### src/rtl/psum_fifo_pkg.sv
// Shared definitions for the psum FIFO drain: tag layout, FSM states
// and FIFO entry sizing.
package psum_fifo_pkg;

    localparam int TAG_W        = 8;
    localparam int TAG_LAST_BIT = 7;
    localparam int TAG_ROW_LSB  = 0;

    typedef enum logic [1:0] {
        IDLE,
        POP,
        CAPT,
        EMIT
    } state_e;

    // Column field sits directly above the row field.
    function automatic int tag_col_lsb(input int n_rows);
        return TAG_ROW_LSB + $clog2(n_rows);
    endfunction

    function automatic int entry_w(input int psum_w);
        return psum_w + TAG_W;
    endfunction

endpackage

### src/rtl/psum_acc_buf.sv
// pr x col signed psum accumulator with one read-modify-write port,
// a synchronous clear-all and a combinational row read port.
module psum_acc_buf
    import psum_fifo_pkg::*;
#(
    parameter int col     = 8,
    parameter int pr      = 8,
    parameter int bw_psum = 12,
    localparam int RW     = $clog2(pr),
    localparam int CW     = $clog2(col)
) (
    input  logic                      clk,
    input  logic                      reset,
    input  logic                      clr,
    input  logic                      we,
    input  logic [RW-1:0]             wr_row,
    input  logic [CW-1:0]             wr_col,
    input  logic signed [bw_psum-1:0] addend,
    input  logic [RW-1:0]             rd_row,
    output logic [col*bw_psum-1:0]    rd_data
);

    logic signed [bw_psum-1:0] acc_q [pr][col];
    logic signed [bw_psum-1:0] acc_d [pr][col];

    always_comb begin
        acc_d = acc_q;
        if (clr) begin
            for (int r = 0; r < pr; r++) begin
                for (int c = 0; c < col; c++) begin
                    acc_d[r][c] = '0;
                end
            end
        end else if (we) begin
            // Wraps modulo 2^bw_psum by construction.
            acc_d[wr_row][wr_col] = acc_q[wr_row][wr_col] + addend;
        end
    end

    always_ff @(posedge clk) begin
        if (reset) begin
            for (int r = 0; r < pr; r++) begin
                for (int c = 0; c < col; c++) begin
                    acc_q[r][c] <= '0;
                end
            end
        end else begin
            acc_q <= acc_d;
        end
    end

    always_comb begin
        rd_data = '0;
        for (int c = 0; c < col; c++) begin
            rd_data[c*bw_psum +: bw_psum] = acc_q[rd_row][c];
        end
    end

endmodule

### src/rtl/psum_fifo_drain.sv
// Read-side consumer of the psum async FIFO: pops tagged psums, merges
// them into the accumulator, then streams rows out over valid/ready.
module psum_fifo_drain
    import psum_fifo_pkg::*;
#(
    parameter int col     = 8,
    parameter int bw      = 4,
    parameter int bw_psum = 2*bw+4,
    parameter int pr      = 8,
    localparam int RW     = $clog2(pr),
    localparam int CW     = $clog2(col),
    localparam int EW     = entry_w(bw_psum)
) (
    input  logic                   clk,
    input  logic                   reset,
    input  logic                   start,
    input  logic                   fifo_empty,
    input  logic [EW-1:0]          fifo_rd_data,
    output logic                   fifo_rd_en,
    output logic                   out_valid,
    input  logic                   out_ready,
    output logic [col*bw_psum-1:0] out_data,
    output logic [RW-1:0]          out_row,
    output logic                   busy,
    output logic                   done
);

    localparam int COL_LSB = tag_col_lsb(pr);

    state_e        state_q, state_d;
    logic [RW-1:0] row_q, row_d;
    logic          done_q, done_d;

    logic                      clr, we;
    logic [RW-1:0]             tag_row;
    logic [CW-1:0]             tag_col;
    logic                      tag_last;
    logic signed [bw_psum-1:0] psum;
    logic [col*bw_psum-1:0]    rd_data;
    logic                      tag_unused;

    assign tag_row    = fifo_rd_data[TAG_ROW_LSB +: RW];
    assign tag_col    = fifo_rd_data[COL_LSB +: CW];
    assign tag_last   = fifo_rd_data[TAG_LAST_BIT];
    assign psum       = fifo_rd_data[EW-1:TAG_W];
    assign tag_unused = ^fifo_rd_data;

    always_comb begin
        state_d = state_q;
        row_d   = row_q;
        done_d  = 1'b0;
        clr     = 1'b0;
        we      = 1'b0;
        unique case (state_q)
            IDLE: begin
                if (start) begin
                    clr     = 1'b1;
                    state_d = POP;
                end
            end
            POP: begin
                if (!fifo_empty) begin
                    state_d = CAPT;
                end
            end
            CAPT: begin
                we = 1'b1;
                if (tag_last) begin
                    state_d = EMIT;
                    row_d   = '0;
                end else begin
                    state_d = POP;
                end
            end
            EMIT: begin
                if (out_ready) begin
                    if (row_q == RW'(pr-1)) begin
                        state_d = IDLE;
                        row_d   = '0;
                        done_d  = 1'b1;
                    end else begin
                        row_d = row_q + 1'b1;
                    end
                end
            end
            default: state_d = IDLE;
        endcase
    end

    always_ff @(posedge clk) begin
        if (reset) begin
            state_q <= IDLE;
            row_q   <= '0;
            done_q  <= 1'b0;
        end else begin
            state_q <= state_d;
            row_q   <= row_d;
            done_q  <= done_d;
        end
    end

    psum_acc_buf #(
        .col    (col),
        .pr     (pr),
        .bw_psum(bw_psum)
    ) u_buf (
        .clk    (clk),
        .reset  (reset),
        .clr    (clr),
        .we     (we),
        .wr_row (tag_row),
        .wr_col (tag_col),
        .addend (psum),
        .rd_row (row_q),
        .rd_data(rd_data)
    );

    // Only one pop outstanding: the request exists only in POP.
    assign fifo_rd_en = (state_q == POP) && !fifo_empty;
    assign out_valid  = (state_q == EMIT);
    assign busy       = (state_q != IDLE);
    assign done       = done_q;
    assign out_row    = row_q;
    assign out_data   = out_valid ? rd_data : '0;

endmodule

### config.mk
export PLATFORM = asap7
export DESIGN_NAME = psum_fifo_drain
export DESIGN_NICKNAME = d
export VERILOG_FILES = /design/src/rtl/psum_fifo_pkg.sv /design/src/rtl/psum_acc_buf.sv /design/src/rtl/psum_fifo_drain.sv
export SDC_FILE = /design/constraint.sdc
export NUM_CORES = 2
export LEC_CHECK = 0
export ABC_AREA = 0
export BUFFER_PORTS_ARGS = -buffer_cell BUFx2_ASAP7_75t_R
export CORE_UTILIZATION = 47
export CORNER = BC
export DETAILED_ROUTE_END_ITERATION = 7
export MAX_ROUTING_LAYER = M5
export PLACE_DENSITY = 0.65
export RECOVER_POWER = 50
export REMOVE_ABC_BUFFERS = 1
export SYNTH_ARGS = -nofsm -noshare
export SYNTH_HDL_FRONTEND = slang
export SYNTH_SLANG_ARGS = --single-unit
export TNS_END_PERCENT = 20
### constraint.sdc
# times in ps, capacitances in fF
create_clock -name clk -period 500 [get_ports clk]
set_input_delay 75 -clock clk [delete_from_list [all_inputs] [get_ports clk]]
set_output_delay 75 -clock clk [all_outputs]
set_load 1 [all_outputs]
==> results.md <==
Timing:
- The final critical delay including setup and external delays is 481.8 ps.
- The clock skew after layout is 10.57 ps.
- The final-report max-slew violation count is 0.
- The final period utilization is 96.36%.
- Static timing analysis puts the maximum clock frequency at 2075 MHz.
- The smallest hold slack is 8.389 ps.
- The headroom to the max-slew limit is 7.526%.
- At the pin with the least slew margin, the transition time is 295.9 ps.
- The total count of hold-check failures in the final report was 0.
- The count of endpoints failing setup in the final report is 0.
- Setup repair after global routing left no endpoint under its margin.

Detailed routing:
- The first TritonRoute pass finished after 6 iterations.
- The total via count after detailed routing is 56020.
- The starting DRC count in detailed routing is 1680.
- The count of nets left with antenna violations once routing finished came out at 0.
- The routed design uses 10470 um of M3 wire.
- The total routed wire length on the M2 layer is 7589 um.
- The overall routed net length is 22290 um.
- The average detailed-routed wire length per instance is 3.850 um.
- The DRC violations left is 0.
- After detailed routing, the number of vias per cell comes to 9.675.
- The M4 routed wirelength is 3645 um.

Power:
- The power per unit of standard cell area is 7042 nW/um2.
- The reported leakage power is 493.5 nW.
- The peak supply drop is 5.833 mV.

Finish:
- 0 antenna diodes ended up in the layout.
- Of the cells placed in the final design, the portion with a size suffix greater than 1 is 36.70%.
- The area added between synthesis and finish is 3.741%.
- In the final design database the tool counted 5435 nets.
- The most common cell after layout, fill and taps aside is OA211x2_ASAP7_75t_R.
- For this run, the number of standard cells in the final layout without fillers is 5790.
- The top cell types in the final layout, fill and taps aside, are OA211x2_ASAP7_75t_R, NAND2x1_ASAP7_75t_R, DFFHQNx1_ASAP7_75t_R, INVx1_ASAP7_75t_R, AO21x1_ASAP7_75t_R.

Critical path:
- In this run the critical register-to-register path is captured at u_buf.acc_q[238].
- The source of the worst register-to-register timing path is u_buf.acc_q[677].
- The worst register-to-register path has a setup slack of 97 ps.
- The number of cells on the worst reg-to-reg path is 14.
- The critical path starts at out_row[1].
- The kind of critical path is flip-flop to primary output.
- Of all nets on the critical path, the largest fanout is 71.
- The worst setup path is captured at a primary output.
- The most critical setup path has its endpoint at out_data[7].
- The worst setup path is launched from a flip-flop.
- Data arrives at the worst endpoint at 407 ps.
- Data on the critical path is required at its endpoint by 425 ps.

Synthesis:
- The area of the mapped netlist is 671.0 um2.
- The predominant post-synthesis flop cell is DFFHQNx1_ASAP7_75t_R.
- The post-synthesis average cell area is 0.1213 um2.
- The number of different library cells used by synthesis comes to 48.
- After synthesis, the share of flip-flops with an asynchronous set or reset is 0%.
- In the synthesized netlist, the number of instances is 5534.
- Counting flops and latches in the post-synthesis netlist gives 774.
- The number of warnings printed during yosys synthesis is 1.
- After synthesis, flip-flops and latches occupy 33.63% of the total area.

Floorplan:
- The floorplan core area is 1417 um2.
- Measured along the y axis, the die boundary spans 39.79 um.
- The total die area is 1583 um2.
- After floorplanning, the core was divided into 139 placement rows.
- From left edge to right edge, the die measures 39.79 um.
- The initial cell density of the core is 47.37%.
- For this design the top-level I/O count stands at 128.

Placed design:
- The wire-length estimate of the detail-placed layout is 14740 um.
- The number of cells after detailed placement is 5711.
- The placer's final routability congestion estimate is 0.7126.
- The number of I/O port buffers is 126.

Job:
- The reported max-cap violation count is 0.

CTS:
- Counting the buffers created by CTS gives 44.
- The root buffer cell chosen for the clock tree is BUFx8_ASAP7_75t_R.
- The TritonCTS clock tree is built.
- The deepest level of the CTS H-tree is 2.
- In this run, post-CTS repair resized a total of 0 instances.
- The clock latency at the later pin of the worst-skew pair is 82 ps.
- The largest buffer count on any clock path is 3.
- The number of hold buffers added after CTS was 0.
- The number of post-CTS setup repair buffers is 0.
- The tree built by TritonCTS fans out to 774 sinks.
- The clock-pin slew reported for the worst setup and hold paths after clock tree synthesis is 15 ps.

Global route:
- The global-route wire length before repair is 30810 um.
- The via count of the first global-routing pass came to 45180.
- The total overflow left after global routing is 0.
- For this run, the total global-route usage over all layers was measured as 21.09%.
- Entering global routing, the biggest net connects 111 pins.

Min path:
- The instance count along the most critical hold path is 2.
- The tightest min-delay check is of the primary input to flip-flop type.

Run status:
- The flow ran to the end, and the final reports show no timing, DRC or antenna violations.
-- registers in the layout, summed over array words and instances, names as in the netlist --
signal	count
state_q	2
u_buf.acc_q	768
out_row	3
done	1
-- area by class of cell --
cell class	count	area, um2
clock inverters	7	0.8019
inverters	458	20.16
flip-flops and latches	774	225.8
repair buffers	459	43.62
multi-input cells	3673	378.0
clock buffers	71	17.61
well taps	348	10.15
fillers	7347	720.5
-- how the worst min path moves through the flow --
stage | from | slack [ps] | end
3_5_place_dp | u_buf.acc_q[479] | 55 | u_buf.acc_q[479]
6_report | out_ready | 8 | done
4_1_cts | out_ready | 2 | done
5_1_grt | out_ready | 5 | done
2_1_floorplan | u_buf.acc_q[251] | 52 | u_buf.acc_q[251]
3_3_place_gp | u_buf.acc_q[59] | 54 | u_buf.acc_q[59]
-- logic make-up after synthesis --
group,share of synthesized area [%]
XOR/XNOR,0.5041
adder cells (fa/ha/maj),0.1564
AND/OR/NAND/NOR,24.09
AO/OA/AOI/OAI,31.58
buffers and inverters,10.03
flip-flops,33.63
-- critical path, stage by stage (launching register included) --
cell	delay, ps
DFFHQNx3_ASAP7_75t_R	64
BUFx6f_ASAP7_75t_R	25
BUFx16f_ASAP7_75t_R	30
OA211x2_ASAP7_75t_R	66
OR3x1_ASAP7_75t_R	21
OA211x2_ASAP7_75t_R	29
BUFx2_ASAP7_75t_R	18
-- through the flow --
stage | instance area, um2 | setup TNS [ps] | setup WS, ps | utilization, % | power (mW)
3_5_place_dp | 678.5 | -393.0 | -13.90 | 47.90 | 3.103
6_report | 696.2 | 0 | 18.19 | 49.14 | 4.902
5_1_grt | 696.2 | 0 | 20.86 | 49.14 | 4.958
4_1_cts | 696.9 | 0 | 50.63 | 49.20 | 4.888
2_1_floorplan | 623.8 | -620839 | -1832 | - | 2.877
3_3_place_gp | 678.3 | -408.9 | -14.42 | 47.88 | 3.102
-- report_power, final --
group | internal [mW] | leakage (nW) | total, mW | switching [mW]
Combinational | 0.209 | 348 | 0.685 | 0.475
Sequential | 2.33 | 128 | 2.34 | 0.00474
Clock | 0.981 | 17.6 | 1.88 | 0.897
Total | 3.53 | 493 | 4.90 | 1.38
-- per-layer routing --
metal / share of wire [%] / global-route usage, %
M7: 0 / -
M6: 0 / -
M5: 2.6 / 2.584
M4: 16 / 6.236
M3: 47 / 32.13
M2: 34 / 38.19
-- cells in the mapped netlist (all sizes together) (3+ instances only) --
cell type	count	area [um2]
AND2	69	6.153
AND3	190	16.62
AND4	33	3.368
AND5	6	0.6998
AO21	328	28.69
AO211	3	0.6998
AO22	4	0.5249
AO221	22	3.222
AO222	8	1.400
AO31	11	2.566
AO32	32	3.732
AOI21	11	1.283
AOI22	29	4.228
AOI221	6	1.225
BUF	629	47.25
DFFHQN	774	225.7
INV	458	20.08
MAJ	8	1.050
NAND2	1059	92.70
NOR2	147	12.92
OA21	41	4.184
OA211	1116	130.2
OA22	89	12.98
OA222	20	3.499
OA31	5	1.094
OA33	28	4.082
OAI21	19	2.216
OAI22	38	5.540
OR2	27	2.362
OR3	279	24.41
OR4	16	1.633
OR5	3	0.3499
XNOR2	17	2.741
XOR2	4	0.6415
No activity file was read; power rests on OpenSTA's default activity.
